===== src/rtl/mem_pkg.sv =====
// Shared definitions for the data memory controller: FSM state encoding,
// RISC-V load/store size codes and the access-legality helper.
package mem_pkg;

  typedef enum logic [1:0] {
    ST_IDLE  = 2'b00,
    ST_READ  = 2'b01,
    ST_WRITE = 2'b10,
    ST_RESP  = 2'b11
  } state_t;

  localparam logic [2:0] SZ_B  = 3'b000;
  localparam logic [2:0] SZ_H  = 3'b001;
  localparam logic [2:0] SZ_W  = 3'b010;
  localparam logic [2:0] SZ_BU = 3'b100;
  localparam logic [2:0] SZ_HU = 3'b101;

  // True when the access cannot be performed: misaligned halfword/word,
  // word index beyond the attached memory, or an undefined size code.
  function automatic logic is_access_error(input logic [31:0] addr,
                                           input logic [2:0]  size,
                                           input logic [29:0] words);
    logic err;
    err = 1'b0;
    case (size)
      SZ_B, SZ_BU: err = 1'b0;
      SZ_H, SZ_HU: err = addr[0];
      SZ_W:        err = (addr[1:0] != 2'b00);
      default:     err = 1'b1;
    endcase
    if (addr[31:2] >= words) begin
      err = 1'b1;
    end else begin
      err = err;
    end
    return err;
  endfunction

endpackage


===== src/rtl/mem_lane_align.sv =====
// Byte-lane steering: extracts and extends load data from a memory word,
// and merges store data into a previously read word for sub-word stores.
module mem_lane_align
  import mem_pkg::*;
(
  input  logic [1:0]  i_lane,
  input  logic [2:0]  i_size,
  input  logic [31:0] i_rd_word,
  input  logic [31:0] i_base_word,
  input  logic [31:0] i_wdata,
  output logic [31:0] o_load_data,
  output logic [31:0] o_merged_word
);

  logic [4:0]  w_bit_off;
  logic [7:0]  w_byte;
  logic [15:0] w_half;

  assign w_bit_off = {i_lane, 3'b000};

  // Load path: select the addressed lane and sign- or zero-extend it.
  always_comb begin
    w_byte      = i_rd_word[w_bit_off +: 8];
    w_half      = i_lane[1] ? i_rd_word[31:16] : i_rd_word[15:0];
    o_load_data = 32'h0000_0000;
    case (i_size)
      SZ_B:    o_load_data = {{24{w_byte[7]}}, w_byte};
      SZ_H:    o_load_data = {{16{w_half[15]}}, w_half};
      SZ_W:    o_load_data = i_rd_word;
      SZ_BU:   o_load_data = {24'h00_0000, w_byte};
      SZ_HU:   o_load_data = {16'h0000, w_half};
      default: o_load_data = 32'h0000_0000;
    endcase
  end

  // Store path: replace only the addressed lane(s); full words pass straight through.
  always_comb begin
    o_merged_word = i_base_word;
    case (i_size[1:0])
      2'b00: o_merged_word[w_bit_off +: 8] = i_wdata[7:0];
      2'b01: begin
        if (i_lane[1]) begin
          o_merged_word[31:16] = i_wdata[15:0];
        end else begin
          o_merged_word[15:0] = i_wdata[15:0];
        end
      end
      2'b10:   o_merged_word = i_wdata;
      default: o_merged_word = i_base_word;
    endcase
  end

endmodule


===== src/rtl/data_mem_ctrl.sv =====
// Data memory controller: accepts one CPU load/store at a time, sequences
// word reads/writes (read-modify-write for sub-word stores) and returns a
// single-cycle response with extended load data or an error flag.
module data_mem_ctrl
  import mem_pkg::*;
#(
  parameter int DATA_WORDS = 64
) (
  input  logic        clk,
  input  logic        rst,
  input  logic        req_valid,
  output logic        req_ready,
  input  logic        req_write,
  input  logic [31:0] req_addr,
  input  logic [31:0] req_wdata,
  input  logic [2:0]  req_size,
  output logic        rsp_valid,
  output logic [31:0] rsp_rdata,
  output logic        rsp_error,
  output logic [31:0] mem_access_addr,
  output logic [31:0] mem_wr_val,
  output logic        mem_write_en,
  output logic        mem_read_en,
  output logic [2:0]  mem_data_size,
  input  logic [31:0] mem_rd_val
);

  localparam logic [29:0] LP_WORDS = 30'(DATA_WORDS);

  state_t      r_state;
  state_t      w_next_state;
  logic [31:0] r_addr;
  logic [31:0] r_wdata;
  logic [2:0]  r_size;
  logic        r_write;
  logic [31:0] r_cap;
  logic [31:0] r_rsp_rdata;
  logic        r_rsp_error;
  logic        w_accept;
  logic        w_err;
  logic [31:0] w_load_data;
  logic [31:0] w_merged;

  assign w_accept      = (r_state == ST_IDLE) && req_valid;
  assign w_err         = is_access_error(req_addr, req_size, LP_WORDS);
  assign mem_data_size = SZ_W;

  mem_lane_align u_lane_align (
    .i_lane        (r_addr[1:0]),
    .i_size        (r_size),
    .i_rd_word     (mem_rd_val),
    .i_base_word   (r_cap),
    .i_wdata       (r_wdata),
    .o_load_data   (w_load_data),
    .o_merged_word (w_merged)
  );

  // State register.
  always_ff @(posedge clk) begin
    if (rst) begin
      r_state <= ST_IDLE;
    end else begin
      r_state <= w_next_state;
    end
  end

  // Next-state decode; errors skip memory, word stores skip the read.
  always_comb begin
    w_next_state = r_state;
    case (r_state)
      ST_IDLE: begin
        if (!req_valid) begin
          w_next_state = ST_IDLE;
        end else if (w_err) begin
          w_next_state = ST_RESP;
        end else if (req_write && (req_size == SZ_W)) begin
          w_next_state = ST_WRITE;
        end else begin
          w_next_state = ST_READ;
        end
      end
      ST_READ: begin
        if (r_write) begin
          w_next_state = ST_WRITE;
        end else begin
          w_next_state = ST_RESP;
        end
      end
      ST_WRITE: w_next_state = ST_RESP;
      ST_RESP:  w_next_state = ST_IDLE;
      default:  w_next_state = ST_IDLE;
    endcase
  end

  // Request capture at acceptance and memory word capture at the end of READ.
  always_ff @(posedge clk) begin
    if (rst) begin
      r_addr      <= 32'h0000_0000;
      r_wdata     <= 32'h0000_0000;
      r_size      <= 3'b000;
      r_write     <= 1'b0;
      r_cap       <= 32'h0000_0000;
      r_rsp_rdata <= 32'h0000_0000;
      r_rsp_error <= 1'b0;
    end else if (w_accept) begin
      r_addr      <= req_addr;
      r_wdata     <= req_wdata;
      r_size      <= req_size;
      r_write     <= req_write;
      r_rsp_rdata <= 32'h0000_0000;
      r_rsp_error <= w_err;
    end else if (r_state == ST_READ) begin
      r_cap <= mem_rd_val;
      if (!r_write) begin
        r_rsp_rdata <= w_load_data;
      end else begin
        r_rsp_rdata <= 32'h0000_0000;
      end
    end else begin
      r_cap <= r_cap;
    end
  end

  // Output decode from the state register; everything idles at zero.
  always_comb begin
    req_ready       = 1'b0;
    rsp_valid       = 1'b0;
    rsp_rdata       = 32'h0000_0000;
    rsp_error       = 1'b0;
    mem_access_addr = 32'h0000_0000;
    mem_wr_val      = 32'h0000_0000;
    mem_write_en    = 1'b0;
    mem_read_en     = 1'b0;
    case (r_state)
      ST_IDLE: req_ready = 1'b1;
      ST_READ: begin
        mem_read_en     = 1'b1;
        mem_access_addr = {r_addr[31:2], 2'b00};
      end
      ST_WRITE: begin
        mem_write_en    = 1'b1;
        mem_access_addr = {r_addr[31:2], 2'b00};
        mem_wr_val      = w_merged;
      end
      ST_RESP: begin
        rsp_valid = 1'b1;
        rsp_rdata = r_rsp_rdata;
        rsp_error = r_rsp_error;
      end
      default: req_ready = 1'b0;
    endcase
  end

endmodule


===== config.mk =====
export PLATFORM = asap7
export DESIGN_NAME = data_mem_ctrl
export DESIGN_NICKNAME = d
export VERILOG_FILES = /design/src/rtl/mem_pkg.sv /design/src/rtl/mem_lane_align.sv /design/src/rtl/data_mem_ctrl.sv
export SDC_FILE = /design/constraint.sdc
export NUM_CORES = 1
export LEC_CHECK = 0
export BUFFER_PORTS_ARGS = -buffer_cell BUFx4_ASAP7_75t_R
export CORE_MARGIN = 1.5
export CORE_UTILIZATION = 59
export CORNER = BC
export CTS_BUF_LIST = BUFx4_ASAP7_75t_R BUFx8_ASAP7_75t_R
export CTS_CLUSTER_SIZE = 12
export DETAILED_ROUTE_END_ITERATION = 10
export GPL_TIMING_DRIVEN = 0
export PLACE_DENSITY_LB_ADDON = 0.15
export SYNTH_ARGS = -nofsm -noshare
export SYNTH_HDL_FRONTEND = slang
export SYNTH_SLANG_ARGS = --single-unit

===== constraint.sdc =====
# times in ps, capacitances in fF
create_clock -name clk -period 270 [get_ports clk]
set_input_delay 13.5 -clock clk [delete_from_list [all_inputs] [get_ports clk]]
set_output_delay 13.5 -clock clk [all_outputs]
set_load 1 [all_outputs]

==> results of run 1 <==
==> logic make-up (layout without fill, tap and decap cells) <==
| logic type | count (synthesis) | count (layout) | share of synthesized area (%) |
|---|---|---|---|
| compound gates | 255 | 255 | 29.99 |
| buf+inv | 120 | 562 | 7.764 |
| simple gates | 266 | 266 | 23.70 |
| other cells | 2 | 5 | 0.08547 |
| flops | 135 | 135 | 38.46 |
==> cell type report <==
type | count | area [µm²] | area share [%]
buffer | 72 | 6.124 | 4.182
clock buffer | 20 | 3.426 | 2.340
clock inverter | 11 | 0.9040 | 0.6173
inverter | 47 | 2.129 | 1.454
multi-input combinational | 521 | 55.23 | 37.71
sequential | 135 | 39.40 | 26.90
tap | 96 | 2.799 | 1.912
tie | 5 | 0.2187 | 0.1493
timing repair buffer | 412 | 36.22 | 24.73
==> synthesized netlist by cell type (2+ instances only) <==
library cell	number	area, µm²
OR2x2	12	1.050
AO222x2	7	1.225
OA211x2	119	13.88
AND2x2	7	0.6124
AND3x1	16	1.400
INVx2	2	0.1166
OA21x2	28	2.858
OR3x1	11	0.9623
OR5x1	5	0.5832
OR4x1	5	0.5103
AOI21x1	4	0.4666
NAND2x1	100	8.748
BUFx2	60	4.374
BUFx3	6	0.5249
OA222x2	17	2.974
DFFHQNx1	135	39.37
NOR2x1	98	8.573
AO21x1	38	3.324
INVx1	45	1.968
OA22x2	7	1.021
AO32x1	9	1.050
AO221x2	10	1.604
BUFx6f	5	0.7290
BUFx4f	2	0.2333
AO221x1	15	2.187
NOR3x1	3	0.4811
AND4x1	3	0.3062
==> metrics by stage <==
stage	instances	util [%]	power (mW)
after detailed placement	1078	73.97	2.033
after CTS	1306	85.18	2.743
after global placement	1078	73.97	2.027
after global routing	1319	86.11	2.851
final	1319	86.11	2.792
after floorplan	781	-	1.801
==> routing by layer <==
| metal | up-vias | global-route usage (%) | part of all wire (%) |
|---|---|---|---|
| M3 | 1045 | 29.41 | 49 |
| M4 | 180 | 5.580 | 16 |
| M6 | 0 | 0 | 0 |
| M2 | 5074 | 29.01 | 30 |
| M7 | - | 0 | 0 |
| M1 | 3670 | - | - |
| M5 | 2 | 5.403 | 5.5 |
==> registers in the layout (all words and copies together) (netlist names) <==
register,flops
r_addr,32
r_cap,32
r_rsp_rdata,32
r_wdata,32
r_size,3
r_state,2
r_rsp_error,1
r_write,1
==> how the worst max path moves through the flow <==
| stage | start | end | slack [ps] | depth (start not counted) |
|---|---|---|---|---|
| floorplan | r_state[0] | r_rsp_rdata[22] | 77 | 8 |
| global route | r_size[0] | mem_wr_val[25] | -3 | 8 |
| detailed placement | r_size[1] | mem_wr_val[15] | 50 | 7 |
| global placement | r_size[1] | mem_wr_val[14] | 52 | 7 |
| finish | r_size[1] | mem_wr_val[29] | 5 | 7 |
| CTS | r_size[1] | mem_wr_val[29] | 0.7 | 7 |
==> placed cells by master, fill, tap and decap left out, drive strengths merged, types with 17 or more instances in the layout <==
cell	Yosys	routed
AND3	17	17
AO21	39	39
AO221	25	25
BUF	73	504
DFFHQN	135	135
INV	47	58
NAND2	101	101
NOR2	99	99
OA21	28	28
OA211	119	119
OA222	17	17
==> power by group through the flow <==
stage	Combinational (mW)	Clock, mW	Sequential (mW)
floorplan	0.750	0	1.05
detailed placement	0.963	0	1.07
global placement	0.958	0	1.07
CTS	1.04	0.659	1.05
finish	1.08	0.661	1.05
global route	1.12	0.680	1.06
==> worst max-delay path: stages (launching register included) <==
cell      delay (ps)
DFFHQNx2          54
INVx2             15
OR3x2             33
BUFx6f            17
OA22x2            18
OA211x2           28
NOR2x1             7
BUFx4             18
==> what timing repair did <==
item                                    CTS  global route
setup buffers                             1             9
cloned                                    0             1
endpoints found under the setup margin   59            60
gates resized for setup                  13            13
hold endpoints to repair                127             4
pin swaps                                 0             5
hold buffers                            196             4
==> results by group, run 1 <==
Drt
  • DR pass1 iterations: 4
  • DRT M2 WL: 936 µm
  • Routed Antenna Nets: 0
  • Routed via count: 9,971
  • M4 WL: 491 µm
  • Remaining DRCs: 0
  • DRT Wirelength: 3158 µm
  • Vias per cell: 7.560
  • WL/cell: 2.394 µm
  • DR iter-0 viols: 289
  • M3 WL post-DR: 1554 µm

Power
  • Switching portion of total power: 33.10%
  • Share of power burned in registers: 37.7%
  • LEAKAGE: 95.79 nW
  • Maximum vdd drop: 6626 µV
  • P_sw: 0.9239 mW
  • Power Internal: 1.868 mW
  • Clock Power Share: 23.7%
  • Combinational group share of total power: 38.6%
  • Pwr/cell area: 19,060 nW/µm²

Layout
  • Net count, final: 1,314
  • Final Cell Area: 146.4 µm²
  • Fillers: 620
  • Share of layout cells above drive strength 1: 60.67%
  • Antenna diodes: 0
  • Syn-to-layout area delta: 43.08%

Worst hold path
  • Hold Path Depth: 4
  • Hold wc startpoint: mem_rd_val[16]
  • HP Class: in2reg
  • Hold EP: r_rsp_rdata[16]

STA
  • Setup violators final: 0
  • Max Clock Skew: 3.164 ps
  • Final hold slack: 2.689 ps
  • Final setup margin: 5.108 ps
  • Setup TNS: 0 ps
  • Minimum clock period: 264.9 ps
  • Worst-margin pin slew: 55.19 ps
  • Max-slew violations: 0
  • RSZ-0062 raised after global routing: true
  • Final period util: 98.11%
  • Final Hold Viols: 0
  • Max Clock Freq: 3.775 GHz
  • Slew headroom: 82.75%

Synth
  • Ys Warns: 1
  • Post-Syn Area: 102.4 µm²
  • Syn Area/Cell: 0.1316 µm²
  • Share of synthesized registers carrying an async set or reset: 0%
  • Ys flop type: DFFHQNx1
  • Cells after synthesis: 778
  • Number of register bits inferred by synthesis: 135
  • Sequential share of the synthesized area: 38.46%
  • Netlist cell types: 36

Floorplan
  • Die X: 16.17 µm
  • # rows: 48
  • Starting Density: 60.19%
  • I/O Pins: 207
  • Die span in y: 16.17 µm
  • Core box area: 170.1 µm²
  • Die footprint: 261.5 µm²

Placed design
  • DP HPWL: 2169 µm
  • Placed inst area: 125.8 µm²
  • Gpl congestion: 0.5944
  • Place WS: 50.11 ps
  • I/O Buffers: 201

Setup path
  • CP Launch Type: flip-flop
  • Worst Path Arrival: 251 ps
  • Reg2Reg Depth: 9
  • Worst r2r dst: r_rsp_rdata[13]
  • RR Startpoint: r_size[0]
  • WP data required: 257 ps
  • Crit path max fanout: 5
  • Setup CP Type: reg2out
  • Setup crit end kind: output pin
  • R2R Setup Slk: 56 ps

GRT
  • Tot GR Track Use: 14.25%
  • Vias in the first global route: 9,239
  • First-pass GRT wire length: 4786 µm
  • Largest net degree at the start of global routing: 17
  • GRT Residual Overflow: 0

Clocking
  • CTS tree: built
  • Clock buffer depth: 2
  • H-tree depth: 4
  • Root Driver: BUFx4
  • Skew-Pair Late Insertion Delay: 58 ps
  • Number of CTS-inserted buffers: 17
  • CTS clock-pin slew for the worst setup and hold paths: 13 ps
  • Clk sinks: 135

Job
  • Max_cap viols: 0

Outcome
  • Status: finished, final reports clean
Note: power is estimated with default switching activity, not from simulation.
==> run 2, diff against run 1 <==
--- a/config.mk
+++ b/config.mk
@@ -7,13 +7,14 @@
 export LEC_CHECK = 0
 export BUFFER_PORTS_ARGS = -buffer_cell BUFx4_ASAP7_75t_R
 export CORE_MARGIN = 1.5
-export CORE_UTILIZATION = 59
+export CORE_UTILIZATION = 50
 export CORNER = BC
 export CTS_BUF_LIST = BUFx4_ASAP7_75t_R BUFx8_ASAP7_75t_R
 export CTS_CLUSTER_SIZE = 12
 export DETAILED_ROUTE_END_ITERATION = 10
 export GPL_TIMING_DRIVEN = 0
 export PLACE_DENSITY_LB_ADDON = 0.15
+export RECOVER_POWER = 50
 export SYNTH_ARGS = -nofsm -noshare
 export SYNTH_HDL_FRONTEND = slang
 export SYNTH_SLANG_ARGS = --single-unit
==> constraint.sdc (replaced) <==
# times in ps, capacitances in fF
create_clock -name clk -period 240 [get_ports clk]
set_input_delay 12 -clock clk [delete_from_list [all_inputs] [get_ports clk]]
set_output_delay 12 -clock clk [all_outputs]
set_load 1 [all_outputs]
==> results by group, run 2 (same netlist as run 1, synthesis figures left out) <==
STA
  • Max Clock Skew: 4.227 ps (+1.062 ps)
  • RSZ-0062 raised after global routing: true
  • Final setup margin: -11.58 ps (-16.68 ps)
  • Final period util: 104.8%
  • Minimum clock period: 251.6 ps
  • Setup violators final: 33 (+33)
  • Final Hold Viols: 0 (unchanged)
  • Max Clock Freq: 3.975 GHz
  • Worst-margin pin slew: 63.71 ps (+8.523 ps)
  • Max-slew violations: 0 (unchanged)
  • Final hold slack: 1.872 ps (-0.8170 ps)
  • Slew headroom: 80.09% (-2.7 points)

Setup path
  • Worst Path Arrival: 240 ps (-12 ps)
  • Crit path from: r_size[1]
  • Setup crit end kind: output pin
  • RR Startpoint: r_addr[1]
  • CP Launch Type: flip-flop
  • WP data required: 228 ps (-28 ps)
  • Setup CP Type: reg2out
  • Crit path max fanout: 8 (+3)

Job
  • Max_cap viols: 0 (unchanged)

Placed design
  • Gpl congestion: 0.5991 (+0.79%)
  • I/O Buffers: 201 (unchanged)
  • Place WS: 20.47 ps (-29.65 ps)
  • DP HPWL: 2237 µm (+3.2%)

Worst hold path
  • HP Class: in2reg
  • Hold wc startpoint: req_wdata[1]

Drt
  • DRT Wirelength: 3100 µm (-1.8%)
  • DR pass1 iterations: 4 (unchanged)
  • M4 WL: 375 µm (-24%)
  • DR iter-0 viols: 294 (+1.7%)
  • M3 WL post-DR: 1500 µm (-3.5%)
  • Highest Signal Layer: M6
  • DRT M2 WL: 1071 µm (+14%)
  • Remaining DRCs: 0 (unchanged)
  • Vias per cell: 7.190 (-4.9%)
  • Routed via count: 9,685 (-2.9%)
  • Routed Antenna Nets: 0 (unchanged)
  • WL/cell: 2.301 µm (-3.9%)

Clocking
  • Root Driver: BUFx4
  • H-tree depth: 4 (unchanged)
  • Clock buffer depth: 2 (unchanged)
  • CTS tree: built
  • Number of CTS-inserted buffers: 17 (unchanged)
  • CTS clock-pin slew for the worst setup and hold paths: 13 ps (about the same)
  • Skew-Pair Late Insertion Delay: 59 ps (about the same)
  • Clk sinks: 135 (unchanged)

GRT
  • Vias in the first global route: 9,075 (-1.8%)
  • GRT Residual Overflow: 0 (unchanged)
  • First-pass GRT wire length: 4683 µm (-2.2%)
  • Largest net degree at the start of global routing: 17 (unchanged)
  • Tot GR Track Use: 12.17% (-2.1 points)

Layout
  • Share of layout cells above drive strength 1: 61.79% (+1.1 points)
  • Antenna diodes: 0 (unchanged)
  • Syn-to-layout area delta: 46.22%
  • Final core occ: 74.77% (-11 points)
  • Net count, final: 1,333 (+1.4%)
  • Most frequent cells in the layout: 260 x BUFx2, 180 x BUFx4, 134 x DFFHQNx1
  • Most common cell after layout, fill and taps aside: BUFx2

Floorplan
  • Starting Density: 51.14% (-9.0 points)
  • Die X: 17.31 µm (+7.0%)
  • Die footprint: 299.5 µm² (+15%)
  • I/O Pins: 207 (unchanged)
  • Die span in y: 17.31 µm (+7.0%)
  • # rows: 52 (+8.3%)
  • Core box area: 200.2 µm² (+18%)

Power
  • LEAKAGE: 99.60 nW (+4.0%)
  • Pwr/cell area: 21,270 nW/µm² (+12%)
  • Maximum vdd drop: 8274 µV (+25%)
  • Pwr Total: 3.184 mW (+14%)

Outcome
  • Status: complete, but fails checks
  • Failing checks: setup timing
-- run 2: changes by cell type in the layout (fill, tap and decap cells not counted), moves of 6 or more --
| cell | previous run | this run |
|---|---|---|
| BUFx4f | 1 | 19 |
| BUFx4 | 202 | 180 |
| BUFx3 | 9 | 21 |
| NAND2x1 | 97 | 91 |
| BUFx6f | 14 | 25 |
| NAND2x2 | 4 | 10 |
-- run 2: final cells by class --
type / count / area [µm²]
Timing Repair Buffer: 432 / 38.56
Sequential cell: 135 / 39.38
Multi-Input combinational cell: 521 / 55.77
Buffer: 71 / 6.255
Clock inverter: 12 / 0.9331
Inverter: 47 / 2.158
Fill cell: 1032 / 50.49
Clock buffer: 20 / 3.353
Tie cell: 5 / 0.2187
Tap cell: 104 / 3.033
-- run 2: metrics by stage --
step	setup TNS, ps	instance area, µm²	instances
after CTS	-389.5	147.0	1331
after global routing	-700.5	149.7	1347
final	-263.1	149.7	1347
after floorplan	0	102.5	781
after global placement	0	126.0	1086
after detailed placement	0	126.0	1086
-- run 2: where the power goes --
| part | total, mW | internal (mW) | switching, mW |
|---|---|---|---|
| clock network | 0.740 | 0.385 | 0.355 |
| registers | 1.18 | 1.06 | 0.121 |
| logic | 1.26 | 0.686 | 0.575 |
-- run 2: worst paths after layout --
check | to | slack (ps) | cells after the start
worst max-delay path | mem_wr_val[24] | -12 | 7
worst min-delay path | r_wdata[1] | 2 | 4
worst max register to register | r_rsp_rdata[26] | 19 | 9
worst min register to register | r_rsp_rdata[8] | 50 | 2
-- run 2: routing by layer --
metal	vias up	global-route usage, %
M1	3709	-
M2	5052	26.60
M3	758	24.38
M4	164	4.369
M5	2	3.893
M6	0	0
M7	-	0
-- run 2: what timing repair did --
item                                    CTS  global route
gates resized for setup                  42            47
pin swaps                                25            26
cloned                                    2             0
setup buffers                            12            10
endpoints found under the hold margin   128             7
endpoints found under the setup margin   64            83
hold buffers                            200             7
-- run 2: critical path: stages, from the launching register on --
cell and delay (ps):
DFFHQNx2 50, BUFx6f 17, NAND2x2 8, OR3x2 32
OA22x2 22, OA211x2 28, NOR2x1 9, BUFx4f 14
==> run 3, diff against run 2 <==
--- a/config.mk
+++ b/config.mk
@@ -5,12 +5,13 @@
 export SDC_FILE = /design/constraint.sdc
 export NUM_CORES = 1
 export LEC_CHECK = 0
+export ABC_AREA = 1
 export BUFFER_PORTS_ARGS = -buffer_cell BUFx4_ASAP7_75t_R
 export CORE_MARGIN = 1.5
-export CORE_UTILIZATION = 50
+export CORE_UTILIZATION = 52
 export CORNER = BC
 export CTS_BUF_LIST = BUFx4_ASAP7_75t_R BUFx8_ASAP7_75t_R
-export CTS_CLUSTER_SIZE = 12
+export CTS_CLUSTER_SIZE = 25
 export DETAILED_ROUTE_END_ITERATION = 10
 export GPL_TIMING_DRIVEN = 0
 export PLACE_DENSITY_LB_ADDON = 0.15
==> results by group, run 3 <==
Outcome
  • Failing checks: hold timing, setup timing
  • Status: complete, but fails checks

Worst hold path
  • Hold Path Depth: 6 (+2)
  • HP Class: in2reg
  • Hold wc startpoint: mem_rd_val[22]
  • Hold EP: r_rsp_rdata[22]

Job
  • Max_cap viols: 0 (unchanged)

STA
  • Final Hold Viols: 2 (+2)
  • Final period util: 106.1% (+1.3 points)
  • Setup TNS: -411.9 ps (-148.8 ps)
  • Max Clock Freq: 3.926 GHz (-1.2%)
  • Final setup margin: -14.71 ps (-3.131 ps)
  • Max Clock Skew: 6.220 ps (+1.994 ps)
  • Setup violators final: 70 (+110%)
  • Slew headroom: 80.51% (+0.42 points)
  • Worst-margin pin slew: 62.36 ps (-1.353 ps)
  • RSZ-0062 raised after global routing: true
  • Final hold slack: -0.3927 ps (-2.264 ps)
  • Max-slew violations: 0 (unchanged)
  • Minimum clock period: 254.7 ps (+3.131 ps)

Clocking
  • Root Driver: BUFx4
  • CTS clock-pin slew for the worst setup and hold paths: 15 ps (about the same)
  • Clk sinks: 135 (unchanged)
  • CTS tree: built
  • Clock buffer depth: 2 (unchanged)
  • Number of CTS-inserted buffers: 17 (unchanged)
  • Skew-Pair Late Insertion Delay: 62 ps (+3 ps)
  • H-tree depth: 4 (unchanged)

Floorplan
  • I/O Pins: 207 (unchanged)
  • Die span in y: 18.31 µm (+5.8%)
  • # rows: 56 (+7.7%)
  • Core box area: 231.1 µm² (+15%)
  • Die footprint: 335.3 µm² (+12%)
  • Starting Density: 52.75% (+1.6 points)
  • Die X: 18.31 µm (+5.8%)

Synth
  • Ys flop type: DFFHQNx1
  • Sequential share of the synthesized area: 32.30% (-6.2 points)
  • Post-Syn Area: 121.9 µm² (+19%)
  • Ys Warns: 1 (unchanged)
  • Cells after synthesis: 1,015 (+30%)
  • Netlist cell types: 31 (-14%)
  • Top cell type's share of synthesized area: 32.30% (-6.2 points)
  • Synth top cells by count: 149 x OA21x2, 135 x DFFHQNx1, 120 x INVx1
  • Share of synthesized registers carrying an async set or reset: 0% (unchanged)
  • Syn Area/Cell: 0.1201 µm² (-8.7%)
  • Most frequent cell after synthesis: OA21x2
  • Number of register bits inferred by synthesis: 135 (unchanged)
  • Area contributors post-synth: DFFHQNx1 32%, OA21x2 12%, AOI21x1 11%
  • Area leader, netlist: DFFHQNx1

Setup path
  • Setup crit end kind: output pin
  • CP Launch Type: flip-flop
  • Worst r2r dst: r_addr[20]
  • Worst Path Arrival: 243 ps (+3 ps)
  • Setup CP Type: reg2out
  • Crit path max fanout: 4 (-4)
  • Crit-path cells: BUFx6f > INVx6 > NAND2x2 > NOR2x2 > NOR2x2 > NAND2x2 > BUFx6f > AO21x1 > AOI21x1 > BUFx4f
  • Slowest-stage cell, CP: DFFHQNx1
  • R2R Setup Slk: -3 ps (-22 ps)
  • CP max stage delay: 39 ps (-11 ps)
  • Reg2Reg Depth: 7 (-2)
  • WP data required: 228 ps (about the same)
  • RR Startpoint: r_state[1]

Layout
  • Most common cell after layout, fill and taps aside: BUFx2
  • Most frequent cells in the layout: 323 x BUFx2, 181 x BUFx4, 149 x OA21x2
  • Antenna diodes: 0 (unchanged)
  • Share of layout cells above drive strength 1: 53.86% (-7.9 points)
  • Final Cell Area: 175.3 µm² (+17%)
  • Net count, final: 1,648 (+24%)
  • Final core occ: 75.85% (+1.1 points)
  • Finished Layout Cells: 1,668 (+24%)
  • Syn-to-layout area delta: 43.79%

GRT
  • Largest net degree at the start of global routing: 17 (unchanged)
  • Tot GR Track Use: 12.59% (+0.43 points)
  • Vias in the first global route: 10,330 (+14%)
  • First-pass GRT wire length: 5420 µm (+16%)
  • GRT Residual Overflow: 0 (unchanged)

Placed design
  • Placed cells: 1,331 (+23%)
  • I/O Buffers: 201 (unchanged)
  • Placed inst area: 145.8 µm² (+16%)
  • DP HPWL: 2580 µm (+15%)
  • Gpl congestion: 0.6049 (+0.97%)
  • Place WS: 27.04 ps (+6.577 ps)

Drt
  • Vias per cell: 6.587 (-8.4%)
  • Remaining DRCs: 0 (unchanged)
  • Routed via count: 10,990 (+13%)
  • DR pass1 iterations: 4 (unchanged)
  • M3 WL post-DR: 1724 µm (+15%)
  • DRT M2 WL: 1229 µm (+15%)
  • M4 WL: 449 µm (+20%)
  • DR iter-0 viols: 155 (-47%)
  • Routed Antenna Nets: 0 (unchanged)
  • WL/cell: 2.113 µm (-8.2%)
  • DRT Wirelength: 3524 µm (+14%)

Power
  • Pwr Total: 3.475 mW (+9.1%)
  • LEAKAGE: 113.9 nW (+14%)
  • Maximum vdd drop: 6684 µV (-19%)
  • Pwr/cell area: 19,820 nW/µm² (-6.8%)
## run 3: changes by cell type after synthesis, moves of 12 or more
cell     change
OA211x2    -116
OR2x2       -12
NOR2x1      -23
OA21x2     +121
AND2x2      +30
AOI21x1    +114
OA222x2     -17
AOI22x1     +14
AO221x1     -15
INVx1       +75
OAI21x1     +65
## run 3: cell families (layout without fill, tap and decap cells)
kind of cell | Yosys count | in the layout | synth area share (%)
compound gates | 413 | 413 | 37.72
simple gates | 259 | 259 | 19.93
flops | 135 | 135 | 32.30
other cells | 2 | 5 | 0.07177
buf+inv | 206 | 744 | 9.988
## run 3: worst max path at each step
stage                    from              end  slack (ps)  depth (start not counted)
finish              r_size[0]    mem_wr_val[3]         -15                         10
global route        r_size[0]    mem_wr_val[3]         -23                         10
CTS                 r_size[0]    mem_wr_val[3]         -11                         10
detailed placement  r_addr[1]   mem_wr_val[21]          27                          8
global placement    r_addr[1]   mem_wr_val[21]          27                          8
floorplan           r_addr[1]  r_rsp_rdata[16]          61                          7
## run 3: area by class of cell
class,instances,area (µm²)
multi-input combinational,672,70.70
fill,1127,55.80
timing repair buffer,510,44.48
sequential,135,39.37
buffer,76,7.130
inverter,128,5.978
tap,112,3.266
clock buffer,19,3.178
clock inverter,11,0.9477
tie,5,0.2187
## run 3: repair_timing
item / 4_1_cts / 5_1_grt
pin swaps: 26 / 11
setup buffers: 24 / 9
gates cloned: 1 / 0
hold buffers: 271 / 4
gates resized for setup: 68 / 17
hold endpoints to repair: 134 / 4
setup endpoints to repair: 63 / 72
## run 3: per-layer routing
layer | up-vias | GRT usage [%]
M7 | - | 0
M6 | 0 | 0
M5 | 2 | 3.161
M4 | 137 | 4.792
M3 | 765 | 25.63
M2 | 5703 | 27.62
M1 | 4380 | -
## run 3: critical path: cells and delay by family, from the launching register on
kind | cells | cell delay, ps
flip-flops | 1 | 39
AND/OR/NAND/NOR | 4 | 51
AO/OA/AOI/OAI | 2 | 31
buffers and inverters | 4 | 55
## run 3: where the power goes
group	total [mW]	switching [mW]	internal (mW)
Sequential	1.15	0.0804	1.07
Combinational	1.60	0.847	0.751
Clock	0.730	0.361	0.369
Total	3.47	1.29	2.19
